===== src/rtl/reset_ctrl_pkg.sv =====
// Shared definitions for the board reset controller: CSR map, CAUSE/CTRL bit
// positions and FSM state encoding.
package reset_ctrl_pkg;
  localparam logic [4:0] CSR_CAUSE = 5'h00;
  localparam logic [4:0] CSR_CTRL  = 5'h01;

  localparam int CAUSE_POR = 0;
  localparam int CAUSE_WDT = 1;
  localparam int CAUSE_BTN = 2;
  localparam int CAUSE_SW  = 3;

  localparam int CTRL_RSTOUT  = 0;
  localparam int CTRL_HOLDOFF = 1;
  localparam int CTRL_WDT_EN  = 7;

  typedef enum logic [1:0] {
    ST_IDLE    = 2'd0,
    ST_ASSERT  = 2'd1,
    ST_HOLDOFF = 2'd2
  } state_t;
endpackage


===== src/rtl/reset_ctrl_debounce.sv =====
// Reset button conditioning: 2-FF synchronizer, tick-counted debounce and a
// one-cycle pulse on each debounced press (stable 1->0).
module debounce #(
  parameter logic [7:0] DEBOUNCE_TICKS = 8'd4
) (
  input  logic clk,
  input  logic rst,
  input  logic i_ce,
  input  logic i_btn_n,
  output logic o_level,
  output logic o_fall
);
  logic [1:0] r_sync;
  logic       r_stable;
  logic       r_stable_d;
  logic [7:0] r_cnt;

  always_ff @(posedge clk) begin
    if (rst) begin
      r_sync     <= 2'b11;
      r_stable   <= 1'b1;
      r_stable_d <= 1'b1;
      r_cnt      <= 8'd0;
    end else begin
      r_sync     <= {r_sync[0], i_btn_n};
      r_stable_d <= r_stable;
      // Any return to the stable level restarts the persistence count.
      if (r_sync[1] == r_stable) begin
        r_cnt <= 8'd0;
      end else if (i_ce) begin
        if (r_cnt == DEBOUNCE_TICKS - 8'd1) begin
          r_stable <= r_sync[1];
          r_cnt    <= 8'd0;
        end else begin
          r_cnt <= r_cnt + 8'd1;
        end
      end
    end
  end

  assign o_level = r_stable;
  assign o_fall  = r_stable_d & ~r_stable;
endmodule


===== src/rtl/reset_ctrl.sv =====
// Board reset controller: merges WDT, button and software requests into a
// ce-timed reset pulse with hold-off, and records causes in a sticky CSR.
module reset_ctrl
  import reset_ctrl_pkg::*;
#(
  parameter logic [7:0] PULSE_TICKS    = 8'd16,
  parameter logic [7:0] HOLDOFF_TICKS  = 8'd8,
  parameter logic [7:0] DEBOUNCE_TICKS = 8'd4
) (
  input  logic       clk,
  input  logic       rst,
  input  logic [4:0] csr_a,
  input  logic [7:0] csr_di,
  input  logic       csr_we,
  output logic [7:0] csr_do,
  input  logic       ce,
  input  logic       wdt_rst,
  input  logic       btn_n,
  output logic       rst_out
);
  state_t     r_state, w_state_nxt;
  logic [7:0] r_cnt, w_cnt_nxt;
  logic       r_rst_out;
  logic [3:0] r_cause;
  logic       r_wdt_en;

  logic       w_btn_fall;
  logic       w_wr_cause, w_wr_ctrl;
  logic [3:0] w_req, w_set, w_clr;

  debounce #(.DEBOUNCE_TICKS(DEBOUNCE_TICKS)) u_debounce (
    .clk     (clk),
    .rst     (rst),
    .i_ce    (ce),
    .i_btn_n (btn_n),
    .o_level (),
    .o_fall  (w_btn_fall)
  );

  assign w_wr_cause = csr_we && (csr_a == CSR_CAUSE);
  assign w_wr_ctrl  = csr_we && (csr_a == CSR_CTRL);

  always_comb begin
    w_req            = 4'b0000;
    w_req[CAUSE_WDT] = wdt_rst & r_wdt_en;
    w_req[CAUSE_BTN] = w_btn_fall;
    w_req[CAUSE_SW]  = w_wr_ctrl & csr_di[0];
  end

  // Requests in hold-off are dropped entirely, including their cause bits.
  assign w_set = (r_state == ST_HOLDOFF) ? 4'b0000 : w_req;
  assign w_clr = w_wr_cause ? csr_di[3:0] : 4'b0000;

  always_comb begin
    w_state_nxt = r_state;
    w_cnt_nxt   = r_cnt;
    case (r_state)
      ST_IDLE: begin
        if (|w_req) begin
          w_state_nxt = ST_ASSERT;
          w_cnt_nxt   = PULSE_TICKS;
        end
      end
      ST_ASSERT: begin
        if (ce) begin
          if (r_cnt == 8'd1) begin
            w_state_nxt = ST_HOLDOFF;
            w_cnt_nxt   = HOLDOFF_TICKS;
          end else begin
            w_cnt_nxt = r_cnt - 8'd1;
          end
        end
      end
      ST_HOLDOFF: begin
        if (ce) begin
          if (r_cnt == 8'd1) w_state_nxt = ST_IDLE;
          else               w_cnt_nxt   = r_cnt - 8'd1;
        end
      end
      default: w_state_nxt = ST_IDLE;
    endcase
  end

  always_ff @(posedge clk) begin
    if (rst) begin
      r_state   <= ST_ASSERT;
      r_cnt     <= PULSE_TICKS;
      r_rst_out <= 1'b1;
      r_cause   <= 4'b0001;
      r_wdt_en  <= 1'b1;
    end else begin
      r_state   <= w_state_nxt;
      r_cnt     <= w_cnt_nxt;
      r_rst_out <= (w_state_nxt == ST_ASSERT);
      r_cause   <= (r_cause & ~w_clr) | w_set;
      if (w_wr_ctrl) r_wdt_en <= csr_di[CTRL_WDT_EN];
    end
  end

  always_comb begin
    csr_do = 8'h00;
    case (csr_a)
      CSR_CAUSE: csr_do = {4'b0000, r_cause};
      CSR_CTRL: begin
        csr_do[CTRL_WDT_EN]  = r_wdt_en;
        csr_do[CTRL_HOLDOFF] = (r_state == ST_HOLDOFF);
        csr_do[CTRL_RSTOUT]  = r_rst_out;
      end
      default: csr_do = 8'h00;
    endcase
  end

  assign rst_out = r_rst_out;
endmodule


===== config.mk =====
export PLATFORM = asap7
export DESIGN_NAME = reset_ctrl
export DESIGN_NICKNAME = d
export VERILOG_FILES = /design/src/rtl/reset_ctrl_pkg.sv /design/src/rtl/reset_ctrl_debounce.sv /design/src/rtl/reset_ctrl.sv
export SDC_FILE = /design/constraint.sdc
export NUM_CORES = 1
export LEC_CHECK = 0
export BUFFER_PORTS_ARGS = -buffer_cell BUFx2_ASAP7_75t_R
export CAP_MARGIN = 40
export CORE_AREA = 2.5 2.5 9.6 9.8
export CORNER = TC
export CTS_CLUSTER_DIAMETER = 20
export CTS_CLUSTER_SIZE = 28
export DETAILED_ROUTE_END_ITERATION = 7
export DIE_AREA = 0 0 12.1 12.3
export SLEW_MARGIN = 20
export SYNTH_ARGS = -nofsm -noshare
export SYNTH_HDL_FRONTEND = slang
export SYNTH_SLANG_ARGS = --single-unit
export TNS_END_PERCENT = 100

===== constraint.sdc =====
# times in ps, capacitances in fF
create_clock -name clk -period 805 [get_ports clk]
set_clock_uncertainty 5 [all_clocks]
set_input_delay 120.75 -clock clk [delete_from_list [all_inputs] [get_ports clk]]
set_output_delay 120.75 -clock clk [all_outputs]
set_load 1 [all_outputs]

==> results of run 1 <==
==> cell usage in the layout, fill, tap and decap left out, types with 5 or more instances in the layout <==
cell,netlist,layout
OR4x1,5,5
BUFx2,6,24
AND2x2,8,8
NOR2x1,12,12
OR3x1,11,11
AND3x1,13,13
DFFHQNx1,27,27
INVx1,15,15
AO21x1,12,12
OR2x2,6,6
OAI21x1,6,6
NAND2x1,17,17
==> metrics by stage <==
stage / total power (W) / worst slack [ps]
after global routing: 0.0000839 / 422
after global placement: 0.0000644 / 428
final: 0.0000816 / 426
after CTS: 0.0000818 / 427
after detailed placement: 0.0000648 / 427
after floorplan: 0.0000623 / 467
==> critical path, delay by kind of cell <==
| kind | cells | cell delay (ps) |
|---|---|---|
| AO/OA/AOI/OAI | 1 | 29 |
| AND/OR/NAND/NOR | 1 | 50 |
| buffers and inverters | 3 | 54 |
==> cells by family after synthesis <==
logic type / count (synthesis)
other: 1
AND/OR/NAND/NOR: 82
flip-flops: 27
XOR/XNOR: 4
AO/OA/AOI/OAI: 33
buffers and inverters: 23
==> area by class of cell <==
cell class	instances	area, um^2
Timing Repair Buffer	21	1.53
Fill cell	283	25.2
Inverter	16	0.714
Tie cell	3	0.131
Multi-Input combinational cell	119	12.0
Sequential cell	27	7.87
Clock inverter	1	0.117
Tap cell	52	1.52
Clock buffer	3	0.219
==> sequential cells by signal (all words and copies together), names as in the netlist <==
register / flops
u_debounce.r_sync: 2
r_cause: 4
u_debounce.o_level: 1
r_wdt_en: 1
r_cnt: 8
u_debounce.r_stable_d: 1
u_debounce.r_cnt: 8
r_state: 2
==> worst min path at each step <==
stage	startpoint	endpoint	slack [ps]
detailed placement	u_debounce.r_sync[0]	u_debounce.r_sync[1]	42
finish	u_debounce.r_sync[0]	u_debounce.r_sync[1]	40
global route	u_debounce.r_sync[0]	u_debounce.r_sync[1]	42
floorplan	u_debounce.r_sync[0]	u_debounce.r_sync[1]	41
global placement	u_debounce.r_sync[0]	u_debounce.r_sync[1]	41
CTS	u_debounce.r_sync[0]	u_debounce.r_sync[1]	41
==> report_power, final <==
group / internal [W] / total [W] / switching, W / leakage [nW]
Clock: 0.00000485 / 0.0000185 / 0.0000136 / 0.358
Sequential: 0.0000430 / 0.0000460 / 0.00000302 / 5.92
Combinational: 0.00000894 / 0.0000171 / 0.00000816 / 14.4
Total: 0.0000568 / 0.0000816 / 0.0000248 / 20.7
==> metal layers <==
metal | GRT usage [%] | wire [um] | vias up
M7 | 0 | 0 | -
M6 | 0 | 0 | 0
M5 | 0.852 | 8 | 0
M4 | 1.14 | 28 | 6
M3 | 6.35 | 177 | 49
M2 | 8.16 | 199 | 788
M1 | - | - | 623
==> out/metrics.yaml, run 1 <==
status:
  status: "complete, no violations"
logic_synthesis:
  synth_simple_gate_area_share_pct: 36.6
  synth_comb_area_leader: "simple AND/OR/NAND/NOR gates"
  yosys_warnings: 1
  ys.flop_type: "DFFHQNx1"
  synth_area_per_cell_um2: 0.125
  synthCells: 170
  synth-seq-area-share_pct: 37.2
  synth.area.top_cells: "DFFHQNx1 (37%), NAND2x1 (7.0%), AND3x1 (5.4%), AO21x1 (5.0%), NOR2x1 (5.0%)"
  yosysTopAreaCellShare_pct: 37.2
  ys_ff_latch: 27
  yosysMostFrequentCell: "DFFHQNx1"
  synth_xor_area_share_pct: 3.10
  synth_area_um2: 21.2
  synth_top_cells_by_count: "DFFHQNx1 (27), NAND2x1 (17), INVx1 (15)"
  synth_fa_ha_area_share_pct: 0
  synthArstFlopShare_pct: 0
  synth_largest_area_cell: "DFFHQNx1"
  synth_compound_area_share_pct: 17.1
  synth.distinct_cells: 30
cts:
  postCtsSetupBuffers: 0
  ctsRootBufferMaster: "BUFx2"
  clock_path_buffers: 2
  cts_buffers: 3
  path_clk_slew_ps: 52
  clock-sinks: 27
  clock_latency_ps: 54
  cts_resized: 0
  cts_tree: "done"
  h-tree-depth: 1
  holdBufCountCts: 0
place:
  numPortBuffers: 21
  placed_area_um2: 23.8
  dp_hpwl_um: 328
  place_congestion: 0.563
  dp.cells: 238
hold_path:
  hp-class: "register to register"
  hold_depth: 1
timing:
  fin_tns_setup_ps: 0
  whs_ps: 40.3
  setup_viol_count_final: 0
  rsz0062_at_grt: "false"
  final_max_slew_viol_count: 0
  final.min_clock_period_ps: 379
  fmaxAchievable_mhz: 2640
  fin_crit_sh_pct: 47.1
  timing_hold_violations_final: 0
  relSlewSlack_pct: 74.1
  tightest_slew_ps: 82.8
setup_path:
  path_max_fanout: 4
  crit_type: "primary input to primary output"
  end_kind: "primary output"
  worstReg2RegEnd: "r_cnt[5]"
  rr_worst_depth: 5
  worstPathCellList: "BUFx2, OR4x1, INVx1, OA211x2, BUFx2"
  cp-startpoint: "csr_a[4]"
  slowest_stage: "OR4x1"
  cp_common_cell: "BUFx2"
  r2r-start: "r_cnt[5]"
  cpPeakStageDelay_ps: 50
  critical_path_required_ps: 679
  r2r_slack_ps: 519
  cp.arrival_ps: 253
  critPathLaunchType: "primary input"
  crit_end: "csr_do[0]"
global_routing:
  grt_max_degree: 20
  grt.overflow.total: 0
  track_usage_pct: 3.42
  grt_pass1_vias: 1476
  grt_pass1_wl_um: 681
layout:
  area_growth_pct: 13.9
  final_area_um2: 24.1
  final_cells: 242
  drive_above_1_share_pct: 28.9
  final_nets: 210
  diodes: 0
  fin_util_pct: 49.0
power_and_ir_drop:
  p_leak_nw: 20.7
  powerDensity_mw_per_mm2: 3380
  vdd_drop_max_mv: 0.681
run:
  cap_violations: 0
routing:
  vias: 1466
  wl_um: 413
  drt.antenna.violating_nets: 0
  drc: 0
  drt-wirelength-per-cell_um: 1.71
  drt_iter0_drc: 34
  vias_per_cell: 6.06
  drt_pass1_iterations: 3
floorplanning:
  ioPinCount: 28
  die_h_um: 12.3
  core_um2: 49.3
  die_x_um: 12.1
  initial_core_util_pct: 43.0
  rows: 26
  dieArea_um2: 149
Power figures use the tool's default switching activity.
==> inputs of run 2 (changes only) <==
- clock period: 805 -> 390 ps (I/O delays scaled with it)
==> run 2 against run 1 <==
Compared with the run above:
- critical path depth decreased by 1
- register-to-register slack got worse by 420 ps
- highest routed layer unchanged
- sequential share of layout area decreased by 0.43 points
- combinational power increased by 110%
- cell area increased by 1.3%
- die area unchanged
- non-clock buffer count unchanged
- core utilization increased by 0.65 points
- critical path type is now register to primary output
==> out/metrics.yaml, run 2 (synthesized netlist as in run 1, its figures left out) <==
setup_path:
  cp-startpoint: "r_state[1]"  # was csr_a[4]
  critical_path_required_ps: 327  # was 679 ps
  path_max_fanout: 6  # was 4
  end_kind: "primary output"  # unchanged
  slowest_stage: "DFFHQNx1"  # was OR4x1
  cp.arrival_ps: 241  # was 253 ps
  worstPathCellList: "INVx1, AND2x2, OA211x2, BUFx2"  # was BUFx2, OR4x1, INVx1, OA211x2, BUFx2
  crit_type: "register to primary output"  # was primary input to primary output
  critPathLaunchType: "register"  # was primary input
  r2r-start: "r_cnt[5]"  # unchanged
  cpPeakStageDelay_ps: 80  # was 50 ps
run:
  cap_violations: 0  # unchanged
cts:
  clock_path_buffers: 2  # unchanged
  cts_tree: "done"  # unchanged
  holdBufCountCts: 0  # unchanged
  ctsRootBufferMaster: "BUFx2"  # unchanged
  cts_resized: 0  # unchanged
  postCtsSetupBuffers: 0  # unchanged
  cts_buffers: 3  # unchanged
  path_clk_slew_ps: 50  # was 52 ps
  clock_latency_ps: 53  # was 54 ps
  h-tree-depth: 1  # unchanged
  clock-sinks: 27  # unchanged
timing:
  timing_hold_violations_final: 0  # unchanged
  fin_crit_sh_pct: 78.1
  final.min_clock_period_ps: 305
  fmaxAchievable_mhz: 3280
  setup_viol_count_final: 0  # unchanged
  tightest_slew_ps: 84.3  # was 82.8 ps
  fin_tns_setup_ps: 0  # unchanged
  relSlewSlack_pct: 73.6  # was 74.1%
  worst_slack_ps: 85.4  # was 426 ps
  rsz0062_at_grt: "false"  # unchanged
  final_max_slew_viol_count: 0  # unchanged
power_and_ir_drop:
  pwr-share-seq_pct: 49.8  # was 56.4%
  power.internal_w: 0.000141  # was 0.0000568 W
  p_comb_share_pct: 18.6  # was 21.0%
  p_leak_nw: 21.2  # was 20.7 nW
  powerDensity_mw_per_mm2: 7790  # was 3380 mW/mm^2
  power_frac_clock_pct: 31.6  # was 22.6%
  power_w: 0.000191  # was 0.0000816 W
  p_sw_share_pct: 26.2  # was 30.4%
  vdd_drop_max_mv: 1.87  # was 0.681 mV
  switchingPower_w: 0.0000499  # was 0.0000248 W
routing:
  vias: 1479  # was 1,466
  drt.antenna.violating_nets: 0  # unchanged
  wl_um: 410  # was 413 um
  drt-wirelength-per-cell_um: 1.69  # was 1.71 um
  drt_iter0_drc: 34  # unchanged
  drt_pass1_iterations: 2  # was 3
  drc: 0  # unchanged
  vias_per_cell: 6.11  # was 6.06
layout:
  area_growth_pct: 15.4  # was 13.9%
  diodes: 0  # unchanged
  reg_top3: "r_cnt: 8 flops, u_debounce.r_cnt: 8 flops, r_cause: 4 flops"  # unchanged
  layout_common_cells: "DFFHQNx1 (27), BUFx2 (24), NAND2x1 (17)"  # unchanged
  drive_above_1_share_pct: 28.9  # unchanged
  fin_util_pct: 49.6  # was 49.0%
  mostFrequentLayoutCell: "DFFHQNx1"  # unchanged
  final_nets: 210  # unchanged
  nFillCells: 263  # was 283
  final_area_um2: 24.5  # was 24.1 um^2
floorplanning:
  initial_core_util_pct: 43.0  # unchanged
  dieArea_um2: 149  # unchanged
  ioPinCount: 28  # unchanged
  die_h_um: 12.3  # unchanged
  die_x_um: 12.1  # unchanged
  core_um2: 49.3  # unchanged
  rows: 26  # unchanged
place:
  placed_area_um2: 23.8  # unchanged
  numPortBuffers: 21  # unchanged
  dp_hpwl_um: 330  # was 328 um
  place_congestion: 0.563  # about the same
  dp_slack_ps: 101  # was 427 ps
status:
  status: "complete, no violations"  # unchanged
hold_path:
  hp-class: "primary input to register"  # was register to register
  hold_start: "btn_n"  # was u_debounce.r_sync[0]
global_routing:
  grt_pass1_wl_um: 678  # was 681 um
  grt.overflow.total: 0  # unchanged
  track_usage_pct: 3.41  # was 3.42%
  grt_max_degree: 20  # unchanged
  grt_pass1_vias: 1429  # was 1,476
==> run 2: changes by cell type in the layout (fill, tap and decap cells not counted) <==
cell,before,now
BUFx24,0,1
INVx6,1,0
==> run 2: path summary, 6_finish.rpt <==
kind	end	slack, ps	cells past startpoint
max reg2reg	r_cnt[5]	103	5
max	csr_do[1]	85	4
min	u_debounce.r_sync[0]	14	2
min reg2reg	u_debounce.r_sync[1]	40	1
==> run 2: routing by layer <==
layer | GRT usage [%] | up-vias | part of all wire, % | wire length, um
M1 | - | 624 | - | -
M4 | 1.16 | 7 | 7.3 | 30
M6 | 0 | 0 | 0 | 0
M2 | 8.14 | 793 | 46 | 190
M5 | 0.879 | 0 | 2.2 | 9
M7 | 0 | - | 0 | 0
M3 | 6.31 | 55 | 44 | 179
==> run 2: metrics by stage <==
step / cells / hold WS [ps]
6_report: 242 / 13.7
5_1_grt: 242 / 10.7
4_1_cts: 242 / 13.0
3_5_place_dp: 238 / 41.0
3_3_place_gp: 238 / 41.4
2_1_floorplan: 172 / 40.7
==> run 2: area by class of cell <==
class	count	area [um^2]	area share (%)
clock buffers	4	0.656	2.68
inverters	16	0.714	2.92
multi-input cells	119	12.0	49.2
flip-flops and latches	27	7.87	32.2
well taps	52	1.52	6.20
tie cells	3	0.131	0.537
repair buffers	21	1.53	6.26
==> run 2: worst max-delay path, delay by kind of cell, from the launching register on <==
family | cells | cell delay (ps)
AOI/OAI and AO/OA | 1 | 32
buffers and inverters | 2 | 44
DFF | 1 | 80
and+or+nand+nor | 1 | 31
==> run 2: power groups by stage <==
stage	clock, W	sequential, W	combinational, W
finish	0.0000602	0.0000949	0.0000354
global route	0.0000624	0.0000955	0.0000372
CTS	0.0000604	0.0000949	0.0000353
detailed placement	0	0.0000987	0.0000352
global placement	0	0.0000985	0.0000345
floorplan	0	0.0000971	0.0000314
==> inputs of run 3 (changes only) <==
- clock period: 390 -> 305 ps (I/O delays scaled with it)
==> run 3 against run 2 <==
Compared with the run above:
- die area stayed put
- cell count is 2.9% higher
- sequential power is 26% higher
- power is 14% higher
- sequential share of layout area is 0.36 points lower
- critical endpoint is now r_cnt[5]
- non-clock buffer count is 7 higher
- combinational power is 36% higher
- clock power is 20% lower
- first-iteration DRC count is 47% lower
==> out/metrics.yaml, run 3 (synthesized netlist as in run 1, its figures left out) <==
routing:
  drt_iter0_drc: 18  # was 34
  vias: 1505  # was 1,479
  drc: 0  # unchanged
  drt_pass1_iterations: 3  # was 2
  drt.antenna.violating_nets: 0  # unchanged
  wl_um: 417  # was 410 um
  drt-wirelength-per-cell_um: 1.67  # was 1.69 um
  vias_per_cell: 6.04  # was 6.11
layout:
  final_nets: 217  # was 210
  area_growth_pct: 16.7  # was 15.4%
  final_area_um2: 24.7  # was 24.5 um^2
  multi_input_area_um2: 12.0  # unchanged
  mostFrequentLayoutCell: "DFFHQNx1"  # unchanged
  layout_common_cells: "DFFHQNx1 (27), BUFx2 (25), NAND2x1 (17)"  # was DFFHQNx1 (27), BUFx2 (24), NAND2x1 (17)
  drive_above_1_share_pct: 31.5  # was 28.9%
  nFillCells: 271  # was 263
  diodes: 0  # unchanged
  seq_area_um2: 7.87  # unchanged
  reg_top3: "r_cnt: 8 flops, u_debounce.r_cnt: 8 flops, r_cause: 4 flops"  # unchanged
cts:
  clock_path_buffers: 2  # unchanged
  h-tree-depth: 1  # unchanged
  cts_tree: "done"  # unchanged
  ctsRootBufferMaster: "BUFx2"  # unchanged
  path_clk_slew_ps: 52  # was 50 ps
  clock-sinks: 27  # unchanged
  clock_latency_ps: 54  # was 53 ps
  cts_buffers: 3  # unchanged
global_routing:
  grt_pass1_vias: 1474  # was 1,429
  grt.overflow.total: 0  # unchanged
  grt_pass1_wl_um: 675  # was 678 um
  track_usage_pct: 3.43  # was 3.41%
  grt_max_degree: 18  # was 20
place:
  dp_hpwl_um: 342  # was 330 um
  placed_area_um2: 24.2  # was 23.8 um^2
  place_congestion: 0.554  # was 0.563
  numPortBuffers: 21  # unchanged
  dp_slack_ps: 26.1  # was 101 ps
timing:
  final_max_slew_viol_count: 0  # unchanged
  timing_hold_violations_final: 0  # unchanged
  fin_crit_sh_pct: 93.6
  worst_slack_ps: 19.7  # was 85.4 ps
  whs_ps: 5.80  # was 13.7 ps
  setup_viol_count_final: 0  # unchanged
  final.min_clock_period_ps: 285
  fmaxAchievable_mhz: 3500
  tightest_slew_ps: 74.9  # was 84.3 ps
  relSlewSlack_pct: 76.6  # was 73.6%
  rsz0062_at_grt: "false"  # unchanged
  fin_tns_setup_ps: 0  # unchanged
floorplanning:
  rows: 26  # unchanged
  core_um2: 49.3  # unchanged
  ioPinCount: 28  # unchanged
  die_x_um: 12.1  # unchanged
  initial_core_util_pct: 43.0  # unchanged
  die_h_um: 12.3  # unchanged
  dieArea_um2: 149  # unchanged
setup_path:
  r2r-start: "r_cnt[5]"  # unchanged
  worstReg2RegEnd: "r_cnt[5]"  # unchanged
  critical_path_required_ps: 342  # was 327 ps
  cp.arrival_ps: 323  # was 241 ps
  critPathLaunchType: "register"  # unchanged
  rr_worst_depth: 5  # unchanged
  worstPathCellList: "AND4x1, AND5x2, OAI21x1, OA33x2, OAI22x1"  # was INVx1, AND2x2, OA211x2, BUFx2
  crit_type: "register to register"  # was register to primary output
  slowest_stage: "DFFHQNx1"  # unchanged
  cpPeakStageDelay_ps: 76  # was 80 ps
  cp_top_family: "compound AO/OA/AOI/OAI gates"  # was flip-flops
  end_kind: "register"  # was primary output
  crit_buf_inv: 0  # was 2
  r2r_slack_ps: 20  # was 103 ps
  path_max_fanout: 9  # was 6
power_and_ir_drop:
  switchingPower_w: 0.0000651  # was 0.0000499 W
  p_leak_nw: 21.7  # was 21.2 nW
  p_comb_share_pct: 22.2  # was 18.6%
  powerDensity_mw_per_mm2: 8750  # was 7790 mW/mm^2
  p_sw_share_pct: 30.1  # was 26.2%
  pwr-share-seq_pct: 55.6  # was 49.8%
  power.internal_w: 0.000151  # was 0.000141 W
  vdd_drop_max_mv: 1.80  # was 1.87 mV
  power_frac_clock_pct: 22.1  # was 31.6%
hold_path:
  hold_start: "csr_di[0]"  # was btn_n
  min_to: "r_cause[0]"  # was u_debounce.r_sync[0]
  hp-class: "primary input to register"  # unchanged
  hold_depth: 3  # was 2
status:
  status: "complete, no violations"  # unchanged
run:
  cap_violations: 0  # unchanged
-- run 3: what timing repair did --
item	CTS	global route
hold buffers	1	0
endpoints found under the hold margin	1	0
setup endpoints to repair	0	1
setup buffers	0	1
resized for setup	0	0
-- run 3: power groups by stage --
stage          combinational [W]  clock [W]  sequential (W)
3_5_place_dp           0.0000474          0        0.000125
6_report               0.0000481  0.0000479        0.000120
5_1_grt                0.0000503  0.0000523        0.000121
4_1_cts                0.0000477  0.0000497        0.000120
2_1_floorplan          0.0000401          0        0.000124
3_3_place_gp           0.0000463          0        0.000125
-- run 3: worst register-to-register path, delay by kind of cell, from the launching register on --
kind | cells | stage delay [ps]
flops | 1 | 76
simple gates | 2 | 91
compound gates | 3 | 103
-- run 3: final cells by class --
type                            count  area share [%]
Clock buffer                        3           0.884
Clock inverter                      1           0.472
Inverter                           16            2.89
Multi-Input combinational cell    119            48.6
Sequential cell                    27            31.8
Tap cell                           52            6.13
Tie cell                            3           0.531
Timing Repair Buffer               28            8.61
-- run 3: per-stage QoR --
stage,power [W],std cells,util (%)
finish,0.000216,249,50.2
global route,0.000224,249,50.2
CTS,0.000218,248,50.0
detailed placement,0.000173,243,49.2
global placement,0.000171,243,49.2
floorplan,0.000164,172,-
-- run 3: worst max path at each step --
stage                     from        end  slack [ps]  cells after the start
finish                r_cnt[5]   r_cnt[5]          20                      5
global route          r_cnt[5]   r_cnt[5]          13                      5
CTS                 r_state[1]  csr_do[1]           9                      4
detailed placement    r_cnt[5]   r_cnt[5]          26                      5
global placement      r_cnt[5]   r_cnt[7]          29                      5
floorplan             r_cnt[5]   r_cnt[5]          41                      5
-- run 3: metal layers --
layer	GRT usage [%]	wire length, um
M2	8.24	201
M3	6.22	171
M4	1.22	34
M5	0.934	10
M6	0	0
M7	0	0
